The PDK used here is IHP SG13G2 with a modified .lib file: the timing, capacitance and power values were changed, while the .lef, .gds and wire RC files are unchanged. All results below are for the modified .lib, and differ from what the original PDK gives.

### src/rtl/round_robin_arbiter.sv
// Round-robin arbiter with registered one-hot/binary grant, zero-bubble handoff
// and a per-owner hold limit that forces rotation under sustained contention.
module round_robin_arbiter #(
  parameter int N        = 4,
  parameter int IDX_W    = 2,
  parameter int MAX_HOLD = 8
) (
  input  logic             clk,
  input  logic             rst_n,
  input  logic [N-1:0]     req_i,
  output logic [N-1:0]     gnt_o,
  output logic [IDX_W-1:0] gnt_idx_o,
  output logic             gnt_valid_o
);
  localparam int HW = $clog2(MAX_HOLD + 1);

  typedef enum logic {IDLE, GRANT} state_t;

  state_t           r_state, w_state_nxt;
  logic [IDX_W-1:0] r_ptr, w_ptr_nxt;
  logic [IDX_W-1:0] r_owner, w_owner_nxt;
  logic [HW-1:0]    r_hold, w_hold_nxt;
  logic [N-1:0]     r_gnt;

  logic             w_idle_hit, w_rot_hit, w_own_req;
  logic [IDX_W-1:0] w_idle_idx, w_rot_idx, w_owner_inc;

  function automatic logic [IDX_W-1:0] wrap_inc(input logic [IDX_W-1:0] x);
    return (x == IDX_W'(N - 1)) ? '0 : x + IDX_W'(1);
  endfunction

  function automatic logic [N-1:0] onehot(input logic [IDX_W-1:0] x);
    logic [N-1:0] oh;
    oh = '0;
    for (int k = 0; k < N; k++) oh[k] = (IDX_W'(k) == x);
    return oh;
  endfunction

  // First set bit among 'span' positions starting at 'start', wrapping modulo N.
  function automatic logic [IDX_W:0] find_first(input logic [N-1:0] req,
                                                input logic [IDX_W-1:0] start,
                                                input int span);
    logic             hit;
    logic [IDX_W-1:0] idx;
    int               pos;
    hit = 1'b0;
    idx = '0;
    for (int k = 0; k < N; k++) begin
      pos = int'(start) + k;
      if (pos >= N) pos = pos - N;
      if (!hit && k < span && req[pos]) begin
        hit = 1'b1;
        idx = IDX_W'(pos);
      end
    end
    return {hit, idx};
  endfunction

  assign w_owner_inc             = wrap_inc(r_owner);
  assign w_own_req               = |(req_i & onehot(r_owner));
  assign {w_idle_hit, w_idle_idx} = find_first(req_i, r_ptr, N);
  // Span N-1 from owner+1 never reaches the owner itself.
  assign {w_rot_hit, w_rot_idx}   = find_first(req_i, w_owner_inc, N - 1);

  always_comb begin
    w_state_nxt = r_state;
    w_ptr_nxt   = r_ptr;
    w_owner_nxt = r_owner;
    w_hold_nxt  = r_hold;
    case (r_state)
      IDLE: begin
        if (w_idle_hit) begin
          w_state_nxt = GRANT;
          w_owner_nxt = w_idle_idx;
          w_hold_nxt  = HW'(1);
          w_ptr_nxt   = wrap_inc(w_idle_idx);
        end
      end
      GRANT: begin
        if (w_own_req && r_hold < HW'(MAX_HOLD)) begin
          w_hold_nxt = r_hold + HW'(1);
        end else if (w_rot_hit) begin
          w_owner_nxt = w_rot_idx;
          w_hold_nxt  = HW'(1);
          w_ptr_nxt   = wrap_inc(w_rot_idx);
        end else if (w_own_req) begin
          w_hold_nxt = HW'(1);
          w_ptr_nxt  = w_owner_inc;
        end else begin
          w_state_nxt = IDLE;
          w_owner_nxt = '0;
          w_hold_nxt  = '0;
        end
      end
      default: w_state_nxt = IDLE;
    endcase
  end

  always_ff @(posedge clk) begin
    if (!rst_n) begin
      r_state <= IDLE;
      r_ptr   <= '0;
      r_owner <= '0;
      r_hold  <= '0;
      r_gnt   <= '0;
    end else begin
      r_state <= w_state_nxt;
      r_ptr   <= w_ptr_nxt;
      r_owner <= w_owner_nxt;
      r_hold  <= w_hold_nxt;
      r_gnt   <= (w_state_nxt == GRANT) ? onehot(w_owner_nxt) : '0;
    end
  end

  assign gnt_o       = r_gnt;
  assign gnt_idx_o   = r_owner;
  assign gnt_valid_o = (r_state == GRANT);

endmodule

### config.mk
export PLATFORM = ihp-sg13g2
export DESIGN_NAME = round_robin_arbiter
export DESIGN_NICKNAME = d
export VERILOG_FILES = /design/src/rtl/round_robin_arbiter.sv
export SDC_FILE = /design/constraint.sdc
export NUM_CORES = 1
export LEC_CHECK = 0
export BUFFER_PORTS_ARGS = -buffer_cell sg13g2_buf_2
export CORE_AREA = 20 20 83 86
export CTS_CLUSTER_DIAMETER = 100
export DETAILED_ROUTE_END_ITERATION = 10
export DIE_AREA = 0 0 103 106
export GPL_TIMING_DRIVEN = 0
export LIB_FILES = /design/modified/sg13g2_stdcell_typ_1p20V_25C.lib
export PLACE_DENSITY = 0.68
export SLEW_MARGIN = 20
export SYNTH_ARGS = -nofsm -noshare
export SYNTH_HDL_FRONTEND = slang
export SYNTH_SLANG_ARGS = --single-unit
### constraint.sdc
create_clock -name clk -period 1.1 [get_ports clk]
set_input_delay 0 -clock clk [delete_from_list [all_inputs] [get_ports clk]]
set_output_delay 0 -clock clk [all_outputs]
set_load 0.005 [all_outputs]
### ihp-sg13g2_excerpts/config.mk
# Excerpt of ihp-sg13g2/config.mk
# A value set with ?= is a default, which the design's own settings replace.
export DONT_USE_CELLS += \
sg13g2_lgcp_1 \
sg13g2_sighold \
sg13g2_slgcp_1 \
sg13g2_dfrbp_2
export IO_PLACER_V ?= Metal2
export IO_PLACER_H ?= Metal3
export MIN_ROUTING_LAYER    ?= Metal2
export MAX_ROUTING_LAYER    ?= Metal5
### ihp-sg13g2_excerpts/tech.lef
# Excerpt of ihp-sg13g2/lef/sg13g2_tech.lef
LAYER Metal1
  TYPE ROUTING ;
  DIRECTION HORIZONTAL ;
  PITCH 0.42 ;
  WIDTH 0.16 ;
END Metal1
LAYER Metal2
  TYPE ROUTING ;
  DIRECTION VERTICAL ;
  PITCH 0.48 ;
  WIDTH 0.20 ;
END Metal2
LAYER Metal3
  TYPE ROUTING ;
  DIRECTION HORIZONTAL ;
  PITCH 0.42 ;
  WIDTH 0.20 ;
END Metal3
LAYER Metal4
  TYPE ROUTING ;
  DIRECTION VERTICAL ;
  PITCH 0.48 ;
  WIDTH 0.20 ;
END Metal4
LAYER Metal5
  TYPE ROUTING ;
  DIRECTION HORIZONTAL ;
  PITCH 0.42 ;
  WIDTH 0.20 ;
END Metal5
# Excerpt of ihp-sg13g2/lef/sg13g2_stdcell.lef
SITE CoreSite
  CLASS CORE ;
  SIZE 0.48 BY 3.78 ;
END CoreSite
### ihp-sg13g2_excerpts/setRC.tcl
# Excerpt of ihp-sg13g2/setRC.tcl
# Resistance in kohm and capacitance in pF, per um of wire. Final timing uses extracted values instead.
set_layer_rc -layer Metal2 -resistance 2.53519E-03 -capacitance 1.69121E-04
set_layer_rc -layer Metal3 -resistance 1.54329E-03 -capacitance 1.82832E-04
set_layer_rc -layer Metal4 -resistance 6.31424E-04 -capacitance 1.66454E-04
set_layer_rc -layer Metal5 -resistance 6.84051E-04 -capacitance 8.57431E-05
set_wire_rc -signal -resistance 2.07259E-03 -capacitance 1.73072E-04
set_wire_rc -clock -resistance 2.48603E-03 -capacitance 1.44812E-04
### ihp-sg13g2_excerpts/modified/cells.lib
/* modified .lib (not the original values) */
/* Excerpt of the modified library that the flow read. It holds, for a selection of cell families,
   the type with the most instances after synthesis. It also covers part of the worst setup path
   after layout. Delay tables are given for some arcs of that path, cut to the rows and columns near
   its slews and loads. Of an arc's conditions, only those that set its delay on the path are kept.
   Further tables are examples, with their first few index points only. Everything else is left out.
   */
/* /design/modified/sg13g2_stdcell_typ_1p20V_25C.lib (modified) */
library (sg13g2_stdcell_typ_1p20V_25C) {
  delay_model : table_lookup;
  capacitive_load_unit (1,pf);
  leakage_power_unit : "1pW";
  time_unit : "1ns";
  voltage_unit : "1V";
  nom_voltage : 1.2;
  power_lut_template (POWER_7x7ds1) {
    variable_1 : input_transition_time;
    variable_2 : total_output_net_capacitance;
  }
  lu_table_template (TIMING_DELAY_7x7ds1) {
    variable_1 : input_net_transition;
    variable_2 : total_output_net_capacitance;
  }
  power_lut_template (passive_POWER_7x1ds1) {
    variable_1 : input_transition_time;
  }
  cell (sg13g2_a21oi_1) {
    area : 9.072;
    cell_leakage_power : 207.203;
    pin (Y) {
      direction : "output";
      function : "!((A1*A2)+B1)";
      max_capacitance : 0.3;
      internal_power () {
        related_pin : "B1";
        rise_power (POWER_7x7ds1) {
          index_1 ("0.0186, 0.0966");
          index_2 ("0.001, 0.0234, 0.039");
          values ( \
            "0.00302055, 0.00362321, 0.00356762", \
            "0.00294049, 0.00328801, 0.00335271" \
          );
        }
      }
    }
    pin (A1) {
      direction : "input";
      capacitance : 0.00298378;
      rise_capacitance : 0.00295606;
      fall_capacitance : 0.0030115;
    }
    pin (A2) {
      direction : "input";
      capacitance : 0.003019;
      rise_capacitance : 0.00306486;
      fall_capacitance : 0.00297313;
    }
    pin (B1) {
      direction : "input";
      capacitance : 0.00284951;
      rise_capacitance : 0.00291931;
      fall_capacitance : 0.00277971;
    }
  }
  cell (sg13g2_a221oi_1) {
    area : 14.5152;
    pin (Y) {
      direction : "output";
      function : "!((A1*A2)+(B1*B2)+C1)";
      max_capacitance : 0.3;
      timing () {
        related_pin : "A1";
        timing_sense : negative_unate;
        timing_type : combinational;
        when : "(A2 * !B1 * !B2 * !C1)";
        cell_fall (TIMING_DELAY_7x7ds1) {
          index_1 ("0.0186, 0.0966, 0.174");
          index_2 ("0.001, 0.0234");
          values ( \
            "0.0400227, 0.118093", \
            "0.0681959, 0.150948", \
            "0.0871408, 0.180976" \
          );
        }
      }
    }
    pin (A1) {
      direction : "input";
      capacitance : 0.00293688;
      rise_capacitance : 0.00291184;
      fall_capacitance : 0.00296193;
    }
    pin (A2) {
      direction : "input";
      capacitance : 0.00297245;
      rise_capacitance : 0.00302025;
      fall_capacitance : 0.00292465;
    }
    pin (B1) {
      direction : "input";
      capacitance : 0.00289528;
      rise_capacitance : 0.00288705;
      fall_capacitance : 0.00290352;
    }
    pin (B2) {
      direction : "input";
      capacitance : 0.00299038;
      rise_capacitance : 0.0030544;
      fall_capacitance : 0.00292638;
    }
    pin (C1) {
      direction : "input";
      capacitance : 0.00282734;
      rise_capacitance : 0.00290404;
      fall_capacitance : 0.00275065;
    }
  }
  cell (sg13g2_and2_1) {
    area : 9.072;
    cell_leakage_power : 169.26;
    pin (X) {
      direction : "output";
      function : "(A*B)";
      max_capacitance : 0.3;
      timing () {
        related_pin : "A";
        timing_sense : positive_unate;
        timing_type : combinational;
        cell_rise (TIMING_DELAY_7x7ds1) {
          index_1 ("0.0186, 0.0966");
          index_2 ("0.001, 0.0234, 0.039");
          values ( \
            "0.0470712, 0.0959082, 0.126937", \
            "0.0699259, 0.119454, 0.150429" \
          );
        }
      }
    }
    pin (A) {
      direction : "input";
      capacitance : 0.00302565;
      rise_capacitance : 0.0030278;
      fall_capacitance : 0.00302348;
    }
    pin (B) {
      direction : "input";
      capacitance : 0.00301798;
      rise_capacitance : 0.0030815;
      fall_capacitance : 0.00295446;
    }
  }
  cell (sg13g2_buf_16) {
    area : 45.36;
    pin (X) {
      direction : "output";
      function : "A";
      max_capacitance : 4.8;
      timing () {
        related_pin : "A";
        timing_sense : positive_unate;
        timing_type : combinational;
        cell_fall (TIMING_DELAY_7x7ds1) {
          index_1 ("0.0186, 0.0966, 0.174");
          index_2 ("0.001, 0.3744");
          values ( \
            "0.0782724, 0.160654", \
            "0.124195, 0.208181", \
            "0.154685, 0.241204" \
          );
        }
      }
    }
    pin (A) {
      direction : "input";
      capacitance : 0.0134694;
      rise_capacitance : 0.0136953;
      fall_capacitance : 0.0132436;
    }
  }
  cell (sg13g2_buf_8) {
    area : 23.5872;
    cell_leakage_power : 713.471;
    pin (X) {
      direction : "output";
      function : "A";
      max_capacitance : 2.4;
      timing () {
        related_pin : "A";
        timing_sense : positive_unate;
        timing_type : combinational;
        cell_fall (TIMING_DELAY_7x7ds1) {
          index_1 ("0.0186, 0.0966");
          index_2 ("0.001, 0.1872");
          values ( \
            "0.0781706, 0.159444", \
            "0.124246, 0.207019" \
          );
        }
      }
    }
    pin (A) {
      direction : "input";
      capacitance : 0.00676697;
      rise_capacitance : 0.00687999;
      fall_capacitance : 0.00665395;
    }
  }
  cell (sg13g2_dfrbpq_1) {
    area : 48.9888;
    cell_leakage_power : 673.881;
    pin (Q) {
      direction : "output";
      function : "IQ";
      max_capacitance : 0.3;
    }
    pin (CLK) {
      direction : "input";
      capacitance : 0.00232653;
      rise_capacitance : 0.00249425;
      fall_capacitance : 0.00213085;
      internal_power () {
        rise_power (passive_POWER_7x1ds1) {
          index_1 ("0.0186, 0.0966");
          values ( \
            "0.00872697, 0.0084218" \
          );
        }
      }
    }
    pin (D) {
      direction : "input";
      capacitance : 0.00119248;
      rise_capacitance : 0.00118401;
      fall_capacitance : 0.00120096;
    }
    pin (RESET_B) {
      direction : "input";
      capacitance : 0.00427279;
      rise_capacitance : 0.00428114;
      fall_capacitance : 0.00426584;
    }
    ff (IQ,IQN) {
      clear : "RESET_B'";
      clocked_on : "CLK";
      next_state : "D";
    }
  }
  cell (sg13g2_dfrbpq_2) {
    area : 50.8032;
    pin (Q) {
      direction : "output";
      function : "IQ";
      max_capacitance : 0.6;
      timing () {
        related_pin : "CLK";
        timing_sense : non_unate;
        timing_type : rising_edge;
        cell_fall (TIMING_DELAY_7x7ds1) {
          index_1 ("0.0186, 0.0966");
          index_2 ("0.001, 0.0468, 0.078");
          values ( \
            "0.145113, 0.199377, 0.229878", \
            "0.177805, 0.232006, 0.262541" \
          );
        }
      }
    }
    pin (CLK) {
      direction : "input";
      capacitance : 0.00233441;
      rise_capacitance : 0.00250242;
      fall_capacitance : 0.0021384;
    }
    pin (D) {
      direction : "input";
      capacitance : 0.00119556;
      rise_capacitance : 0.0011872;
      fall_capacitance : 0.00120392;
    }
    pin (RESET_B) {
      direction : "input";
      capacitance : 0.0043098;
      rise_capacitance : 0.00431851;
      fall_capacitance : 0.00430256;
    }
    ff (IQ,IQN) {
      clear : "RESET_B'";
      clocked_on : "CLK";
      next_state : "D";
    }
  }
  cell (sg13g2_inv_1) {
    area : 5.4432;
    cell_leakage_power : 65.5233;
    pin (Y) {
      direction : "output";
      function : "!(A)";
      max_capacitance : 0.3;
      timing () {
        related_pin : "A";
        timing_sense : negative_unate;
        timing_type : combinational;
        cell_rise (TIMING_DELAY_7x7ds1) {
          index_1 ("0.0186, 0.0966");
          index_2 ("0.001, 0.0234");
          values ( \
            "0.0215929, 0.0891417", \
            "0.0418251, 0.133748" \
          );
        }
      }
    }
    pin (A) {
      direction : "input";
      capacitance : 0.0028101;
      rise_capacitance : 0.00286082;
      fall_capacitance : 0.0027594;
    }
  }
  cell (sg13g2_mux2_1) {
    area : 18.144;
    cell_leakage_power : 339.948;
    pin (X) {
      direction : "output";
      function : "(!S*A0)+(S*A1)";
      max_capacitance : 0.3;
      timing () {
        related_pin : "A0";
        timing_sense : positive_unate;
        timing_type : combinational;
        cell_rise (TIMING_DELAY_7x7ds1) {
          index_1 ("0.0186, 0.0966");
          index_2 ("0.001, 0.0234");
          values ( \
            "0.0645429, 0.122237", \
            "0.0935559, 0.151521" \
          );
        }
      }
    }
    pin (A0) {
      direction : "input";
      capacitance : 0.00322544;
      rise_capacitance : 0.00327469;
      fall_capacitance : 0.00317617;
    }
    pin (A1) {
      direction : "input";
      capacitance : 0.00334615;
      rise_capacitance : 0.0033952;
      fall_capacitance : 0.00329709;
    }
    pin (S) {
      direction : "input";
      capacitance : 0.00585836;
      rise_capacitance : 0.00591204;
      fall_capacitance : 0.00580467;
    }
  }
  cell (sg13g2_nand2b_1) {
    area : 9.072;
    cell_leakage_power : 151.769;
    pin (Y) {
      direction : "output";
      function : "!(!A_N*B)";
      max_capacitance : 0.3;
      timing () {
        related_pin : "A_N";
        timing_sense : positive_unate;
        timing_type : combinational;
        cell_rise (TIMING_DELAY_7x7ds1) {
          index_1 ("0.0186, 0.0966");
          index_2 ("0.001, 0.0234");
          values ( \
            "0.0401092, 0.0905235", \
            "0.0657896, 0.116643" \
          );
        }
      }
      internal_power () {
        related_pin : "B";
        rise_power (POWER_7x7ds1) {
          index_1 ("0.0186, 0.0966, 0.174");
          index_2 ("0.001, 0.0234, 0.039");
          values ( \
            "0.00217968, 0.00234303, 0.00231508", \
            "0.00202533, 0.00220231, 0.00222808", \
            "0.00216444, 0.00213793, 0.00217698" \
          );
        }
      }
    }
    pin (A_N) {
      direction : "input";
      capacitance : 0.00262335;
      rise_capacitance : 0.00265836;
      fall_capacitance : 0.00258834;
    }
    pin (B) {
      direction : "input";
      capacitance : 0.00353968;
      rise_capacitance : 0.00367814;
      fall_capacitance : 0.00340124;
    }
  }
  cell (sg13g2_nor2_1) {
    area : 7.2576;
    cell_leakage_power : 79.6066;
    pin (Y) {
      direction : "output";
      function : "!(A+B)";
      max_capacitance : 0.3;
    }
    pin (A) {
      direction : "input";
      capacitance : 0.00258458;
      rise_capacitance : 0.00256035;
      fall_capacitance : 0.0026088;
    }
    pin (B) {
      direction : "input";
      capacitance : 0.0024812;
      rise_capacitance : 0.00254385;
      fall_capacitance : 0.00241854;
    }
  }
  cell (sg13g2_nor2b_2) {
    area : 12.7008;
    pin (Y) {
      direction : "output";
      function : "!(A+!B_N)";
      max_capacitance : 0.6;
      timing () {
        related_pin : "B_N";
        timing_sense : positive_unate;
        timing_type : combinational;
        cell_fall (TIMING_DELAY_7x7ds1) {
          index_1 ("0.0186, 0.0966");
          index_2 ("0.001, 0.0468");
          values ( \
            "0.0854605, 0.158328", \
            "0.130345, 0.204493" \
          );
        }
      }
    }
    pin (A) {
      direction : "input";
      capacitance : 0.0048209;
      rise_capacitance : 0.00495378;
      fall_capacitance : 0.00468803;
    }
    pin (B_N) {
      direction : "input";
      capacitance : 0.0022784;
      rise_capacitance : 0.00231627;
      fall_capacitance : 0.00224053;
    }
  }
  cell (sg13g2_nor3_2) {
    area : 16.3296;
    pin (Y) {
      direction : "output";
      function : "!(A+B+C)";
      max_capacitance : 0.6;
      timing () {
        related_pin : "B";
        timing_sense : negative_unate;
        timing_type : combinational;
        cell_rise (TIMING_DELAY_7x7ds1) {
          index_1 ("0.0186, 0.0966");
          index_2 ("0.001, 0.0468, 0.078");
          values ( \
            "0.0789309, 0.328662, 0.496107", \
            "0.108877, 0.364155, 0.532262" \
          );
        }
      }
    }
    pin (A) {
      direction : "input";
      capacitance : 0.00489574;
      rise_capacitance : 0.00483982;
      fall_capacitance : 0.00495165;
    }
    pin (B) {
      direction : "input";
      capacitance : 0.00488903;
      rise_capacitance : 0.00488763;
      fall_capacitance : 0.00489042;
    }
    pin (C) {
      direction : "input";
      capacitance : 0.00473607;
      rise_capacitance : 0.00488168;
      fall_capacitance : 0.00459046;
    }
  }
  cell (sg13g2_o21ai_1) {
    area : 9.072;
    cell_leakage_power : 203.89;
    pin (Y) {
      direction : "output";
      function : "!((A1+A2)*B1)";
      max_capacitance : 0.3;
      timing () {
        related_pin : "A2";
        timing_sense : negative_unate;
        timing_type : combinational;
        cell_rise (TIMING_DELAY_7x7ds1) {
          index_1 ("0.0186, 0.0966");
          index_2 ("0.001, 0.0234");
          values ( \
            "0.0736896, 0.272619", \
            "0.110751, 0.31751" \
          );
        }
      }
    }
    pin (A1) {
      direction : "input";
      capacitance : 0.00377614;
      rise_capacitance : 0.00387988;
      fall_capacitance : 0.00367239;
    }
    pin (A2) {
      direction : "input";
      capacitance : 0.00374147;
      rise_capacitance : 0.00395084;
      fall_capacitance : 0.0035321;
    }
    pin (B1) {
      direction : "input";
      capacitance : 0.00359479;
      rise_capacitance : 0.00369557;
      fall_capacitance : 0.003494;
    }
  }
  cell (sg13g2_or4_1) {
    area : 14.5152;
    cell_leakage_power : 137.761;
    pin (X) {
      direction : "output";
      function : "(A+B+C+D)";
      max_capacitance : 0.3;
      timing () {
        related_pin : "A";
        timing_sense : positive_unate;
        timing_type : combinational;
        cell_rise (TIMING_DELAY_7x7ds1) {
          index_1 ("0.0186, 0.0966");
          index_2 ("0.001, 0.0234");
          values ( \
            "0.0668745, 0.135819", \
            "0.109524, 0.178317" \
          );
        }
      }
    }
    pin (A) {
      direction : "input";
      capacitance : 0.00248434;
      rise_capacitance : 0.00249698;
      fall_capacitance : 0.00247169;
    }
    pin (B) {
      direction : "input";
      capacitance : 0.00239726;
      rise_capacitance : 0.00243096;
      fall_capacitance : 0.00236358;
    }
    pin (C) {
      direction : "input";
      capacitance : 0.00236581;
      rise_capacitance : 0.00241476;
      fall_capacitance : 0.00231688;
    }
    pin (D) {
      direction : "input";
      capacitance : 0.002287;
      rise_capacitance : 0.00238711;
      fall_capacitance : 0.00218689;
    }
  }
  cell (sg13g2_tiehi) {
    area : 7.2576;
    cell_leakage_power : 59.2274;
    pin (L_HI) {
      direction : "output";
      function : "1";
    }
  }
  cell (sg13g2_xnor2_1) {
    area : 14.5152;
    cell_leakage_power : 317.47;
    pin (Y) {
      direction : "output";
      function : "!(A^B)";
      max_capacitance : 0.3;
      timing () {
        related_pin : "A";
        timing_sense : non_unate;
        timing_type : combinational;
        cell_rise (TIMING_DELAY_7x7ds1) {
          index_1 ("0.0186, 0.0966, 0.174");
          index_2 ("0.001, 0.0234, 0.039");
          values ( \
            "0.0397092, 0.136083, 0.201733", \
            "0.0598146, 0.159566, 0.225482", \
            "0.0723045, 0.179848, 0.246333" \
          );
        }
      }
    }
    pin (A) {
      direction : "input";
      capacitance : 0.0053407;
      rise_capacitance : 0.00537223;
      fall_capacitance : 0.00530917;
    }
    pin (B) {
      direction : "input";
      capacitance : 0.00483389;
      rise_capacitance : 0.00485413;
      fall_capacitance : 0.00481366;
    }
  }
}
Results with the modified .lib:
* Word level (Yosys, flattened, before mapping)
Index checks and enable logic that the tools add are counted.
** Word-level totals
- Input bits :: 6
- Bits in registers :: 13
- Output and inout port bits :: 7
- Word-level logic and storage cells :: 131
** Cells by class
- Add/sub/neg operators :: 16
- Bitwise gates (word level) :: 2
- Reductions and logical operators :: 16
- Eq/ne operators :: 12
- $lt $le $gt $ge :: 15
- Mux-type cells :: 65
** Operators with widths (number)
- < comparator 32 x 4 -> 1 bit, second input constant :: 7
- two-way mux 32 bit :: 7
- two-way mux 2 bit :: 18
- two-way mux 1 bit :: 27
- subtractor 3 x 3 -> 4 bit, second input constant :: 5
- >= comparator 3 bit, second input constant :: 5
- binary-select mux 1 bit (select 2 bit) :: 7
- adder 2 x 2 -> 3 bit, second input constant :: 3
- == test 2 bit, first input constant :: 4
- two-way mux 4 bit :: 2
- one-hot mux 2 bit (2 select lines) :: 2
- one-hot mux 4 bit (2 select lines) :: 1
- subtractor 2 x 3 -> 4 bit, second input constant :: 2
- adder 2 x 1 -> 2 bit, second input constant :: 3
- adder 2 x 1 -> 3 bit, second input constant :: 2
- == test 2 bit, second input constant :: 3
- >= comparator 2 x 3 -> 1 bit, second input constant :: 2
- logical AND 1 bit :: 6
- logical NOT 1 bit :: 5
- adder 4 x 1 -> 4 bit, second input constant :: 1
- AND 4 bit :: 1
- == test 1 x 2 -> 1 bit, first input constant :: 2
- logical NOT 2 bit :: 2
- < comparator 4 bit, second input constant :: 1
- 7 further kinds :: 8

* Longest topological paths before layout
- Depth in word-level cells :: 19
- Gate-level depth with buffers :: 7

* Least setup slack after synthesis
OpenSTA, ideal clock, no wires.
- Path type :: reg2reg
- Start :: register r_owner[1] (netlist: gnt_idx_o[1])
- End :: register r_gnt[0] (netlist: gnt_o[0])
- Slack :: 0.109 ns
- Clock period less this slack :: 0.991 ns
- Required time :: 0.984 ns
- Stages on the path, launching flop included :: 8
- Data arrival time :: 0.875 ns
- Library setup time :: 0.116 ns
- Cells stage by stage :: dfrbpq_1 > buf_8 > nor2b_1 > o21ai_1 > a221oi_1 > nor2b_1 > a21oi_2 > nor3_1
** Between the ends
- Longest elaborated chain between the ends :: 18
** RTL lines
- start: declaration :: line 21 : logic [IDX_W-1:0] r_owner, w_owner_nxt;
- start signal: assignment :: line 109 : r_owner <= w_owner_nxt;
- branches (longest 18 deep; another with subtractor 3 x 3 -> 4 bit)
- end signal: assignment :: line 111 : r_gnt <= (w_state_nxt == GRANT) ? onehot(w_owner_nxt) : '0;
- end: declaration :: line 23 : logic [N-1:0] r_gnt;
Parallel ways; which one is timed is not known. The select of a mux whose other input is x is not followed.
A chain may end at the register's enable or synchronous reset.

* Final worst setup path
Ends and elaborated chain as after synthesis.

* Cells and area after synthesis, for the excerpt's cell types
** Cells by type
- dfrbpq_1 :: number 13, area of all instances 636.9 sq um
- nor2_1 :: number 12, area of all instances 87.1 sq um
- a21oi_1 :: number 11, area of all instances 99.8 sq um
- nand2b_1 :: number 10, area of all instances 90.7 sq um
- inv_1 :: number 9, area of all instances 49.0 sq um
- o21ai_1 :: number 7, area of all instances 63.5 sq um
- and2_1 :: number 5, area of all instances 45.4 sq um
- mux2_1 :: number 4, area of all instances 72.6 sq um
- a221oi_1 :: number 4, area of all instances 58.1 sq um
- buf_8 :: number 3, area of all instances 70.8 sq um
- buf_16 :: number 1, area of all instances 45.4 sq um
- nor3_2 :: number 1, area of all instances 16.3 sq um
- or4_1 :: number 1, area of all instances 14.5 sq um
- xnor2_1 :: number 1, area of all instances 14.5 sq um
- nor2b_2 :: number 1, area of all instances 12.7 sq um
- tiehi :: number 1, area of all instances 7.3 sq um
- other types (16) :: number 43, area of all instances 437.1 sq um
- all cells :: number 127, area of all instances 1821.5 sq um

* Cell delays on the worst setup path of the routed design
With extracted wires. A load is pins plus wire; the timer also models wire resistance, so a delay can differ from the table's value at that load.
** Launch
- Path type :: reg2reg
- Clock arrival at the launching flip-flop :: 0.2070 ns
** Arcs
- dfrbpq_2 :: arc CLK to Q, edge in and out rise to fall, input wire delay 0.0000 ns, input slew 0.0909 ns, output load 0.0148 pF, cell delay 0.1917 ns
- buf_8 :: arc A to X, edge in and out fall to fall, input wire delay 0.0002 ns, input slew 0.0311 ns, output load 0.0181 pF, cell delay 0.0930 ns
- buf_16 :: arc A to X, edge in and out fall to fall, input wire delay 0.0001 ns, input slew 0.0280 ns, output load 0.0301 pF, cell delay 0.0901 ns
- nor2b_2 :: arc B_N to Y, edge in and out fall to fall, input wire delay 0.0004 ns, input slew 0.0270 ns, output load 0.0078 pF, cell delay 0.1012 ns
- o21ai_1 :: arc A2 to Y, edge in and out fall to rise, input wire delay 0.0001 ns, input slew 0.0361 ns, output load 0.0093 pF, cell delay 0.1562 ns
- a221oi_1 :: arc A1 to Y, edge in and out rise to fall, input wire delay 0.0001 ns, input slew 0.1561 ns, output load 0.0032 pF, cell delay 0.0916 ns
- nor2b_1 :: arc A to Y, edge in and out fall to rise, input wire delay 0.0000 ns, input slew 0.0704 ns, output load 0.0070 pF, cell delay 0.1075 ns
- a21oi_2 :: arc A1 to Y, edge in and out rise to fall, input wire delay 0.0001 ns, input slew 0.0990 ns, output load 0.0250 pF, cell delay 0.0958 ns
- nor3_2 :: arc B to Y, edge in and out fall to rise, input wire delay 0.0004 ns, input slew 0.0758 ns, output load 0.0045 pF, cell delay 0.1203 ns
** At the end point
- Data arrival time :: 1.2561 ns
- Required time :: 1.1981 ns
- Slack :: -0.0579 ns

Results with the modified .lib:
==> metrics.yaml <==
worst_pin_slew_ps: 215
fmax_mhz: 864
overflow: 0
num_rows: 16
ctsHoldBuffers: 0
drv_cap: 0
place.detailed.hpwl_mm: 2.59
drive_above_1_share: 0.221
finalWirelength_mm: 3.66
final_cell_mix: "16 x buf_2, 16 x buf_1, 13 x tiehi"
synth-seq-cells: 13
reg2reg_from: "gnt_idx_o[1]"
drtIter0Drc: 133
die_y_um: 106
detail-route-antenna-nets: 0
gp_congestion: 0.487
synth_cell_types: 32
num-fill-cells: 214
syn_inst: 127
netlist_top_cells_area: "dfrbpq_1 35%, a21oi_1 5.5%, nand2b_1 5.0%"
ios: 13
maxSlewViolCount: 0
synth_warnings: 1
violations: "setup timing"
cts.reportedPaths.clkPinSlew_ps: 90
finish.utilization: 0.605
core-area_um2: 3770
p_per_area_nw_per_um2: 472
crit_fanout: 6
well_tap_count: 0
initial_core_util: 0.483
synth.avg_cell_area_um2: 14.3
diodes: 0
timing.final.ws_setup_ps: -57.9
max-clock-path-buffers: 2
skew_ps: 5.21
min_period_ps: 1160
hold_path_startpoint: "rst_n"
outcome: "finished with violations"
final_nets: 179
cp-startpoint: "gnt_idx_o[1]"
vias: 1046
track_usage: 0.0475
relSlewSlack: 0.914
detail_route.wl_per_cell_um: 21.3
vias_per_cell: 6.08
cts_inserted_buffers: 3
die_w_um: 103
grt_pass1_wl_mm: 5.98
fanout_violations: 0
endpoint_kind: "flop"
die_area_um2: 10900
crit_type: "reg2reg"
worstSkewPairLatency_ps: 210
first_global_vias: 997
rsz0062_at_grt: "yes"
final-hold-violation-count: 0
setup_viol: 6
ys_seq_area_frac: 0.350
port_buffers: 9
cts_max_level: 1
syn_area_um2: 1820
grt_max_degree: 9
required_ps: 1200
clockRootBuffer: "buf_2"
post-route-drc-count: 0
critical_path_arrival_ps: 1260
leakage_nw: 115
area_delta_synth_final_pct: 25.3
min-delay-path-class: "in2reg"
fin_crit_sh: 1.05
antenna_found_initial: 0
finalSetupTns_ps: -242
yosysTopAreaCellShare: 0.350
drt_first_pass_iters: 4
start_kind: "flop"
tritoncts: "done"
hold-worst-slack_ps: 40.1
irDropWorstVdd_v: 0.00478
yosysTopAreaCell: "dfrbpq_1"
clock_sinks: 13
-- layer usage --
layer	vias up	wire, um	GRT usage
Metal3	88	1360	0.0632
Metal4	0	464	0.000460
Metal1	521	-	-
Metal2	437	1830	0.138
Metal5	-	0	0
-- worst paths after layout --
check | endpoint | slack, ps | cells after the start
max reg2reg | gnt_o[0] | -60 | 8
max | gnt_o[0] | -60 | 8
min reg2reg | r_hold[3] | 300 | 2
min | gnt_idx_o[0] | 40 | 2
-- layout make-up --
class,instances,area (um^2),area share
Clock buffer,3,27.2,0.0119
Clock inverter,1,5.44,0.00238
Inverter,9,49.0,0.0215
Buffer,7,147,0.0644
Tie cell,13,94.3,0.0413
Sequential cell,13,640,0.281
Timing Repair Buffer,30,310,0.136
Multi-Input combinational cell,96,1010,0.442
-- state kept, by name, indices dropped and copies added, names as in the netlist --
signal	count
gnt_valid_o	1
r_ptr	2
r_hold	4
gnt_idx_o	2
gnt_o	4
-- report_power, final --
part / switching, W / internal [W]
Combinational: 0.000178 / 0.000199
Clock: 0.0000888 / 0.0000465
Sequential: 0.0000212 / 0.000543
Total: 0.000288 / 0.000788
-- logic make-up (layout without fill, tap and decap cells) --
group	after synthesis	count (layout)	synth area share
multiplexers	4	4	0.0398
flip-flops	13	13	0.350
AND/OR/NAND/NOR	58	58	0.291
other	1	13	0.00398
AO/OA/AOI/OAI	32	32	0.188
buffers and inverters	17	50	0.112
XOR/XNOR	2	2	0.0159
-- worst max-delay path: stages, from the launching register on --
cell and delay [ps]:
dfrbpq_2 190, buf_8 90, buf_16 90, nor2b_2 100
o21ai_1 160, a221oi_1 90, nor2b_1 110, a21oi_2 100
nor3_2 120
-- synth_stat cells, drive strengths merged --
master  number
a21o         5
a21oi       12
a221oi       4
a22oi        4
and2         5
and3         2
buf          8
dfrbpq      13
inv          9
mux2         4
nand2        8
nand2b      10
nand3        3
nand3b       2
nand4        3
nor2        14
nor2b        6
nor3         3
o21ai        7
or2          1
or4          1
tiehi        1
xnor2        1
xor2         1
-- timing repair --
action | 4_1_cts | 5_1_grt
pin swaps | 13 | 9
setup buffers | 12 | 4
endpoints found under the setup margin | 8 | 9
resized for setup | 14 | 7
-- metrics by stage --
step                std cells  setup WS [ps]  total power [W]  instance area [um^2]
global route              172           -163          0.00114                  2280
CTS                       169          -62.2          0.00105                  2220
global placement          148          -62.0         0.000868                  1990
finish                    172          -57.9          0.00108                  2280
detailed placement        153           -300         0.000883                  2030
floorplan                 139            109         0.000808                  1910
(Power assumes the default switching activity.)
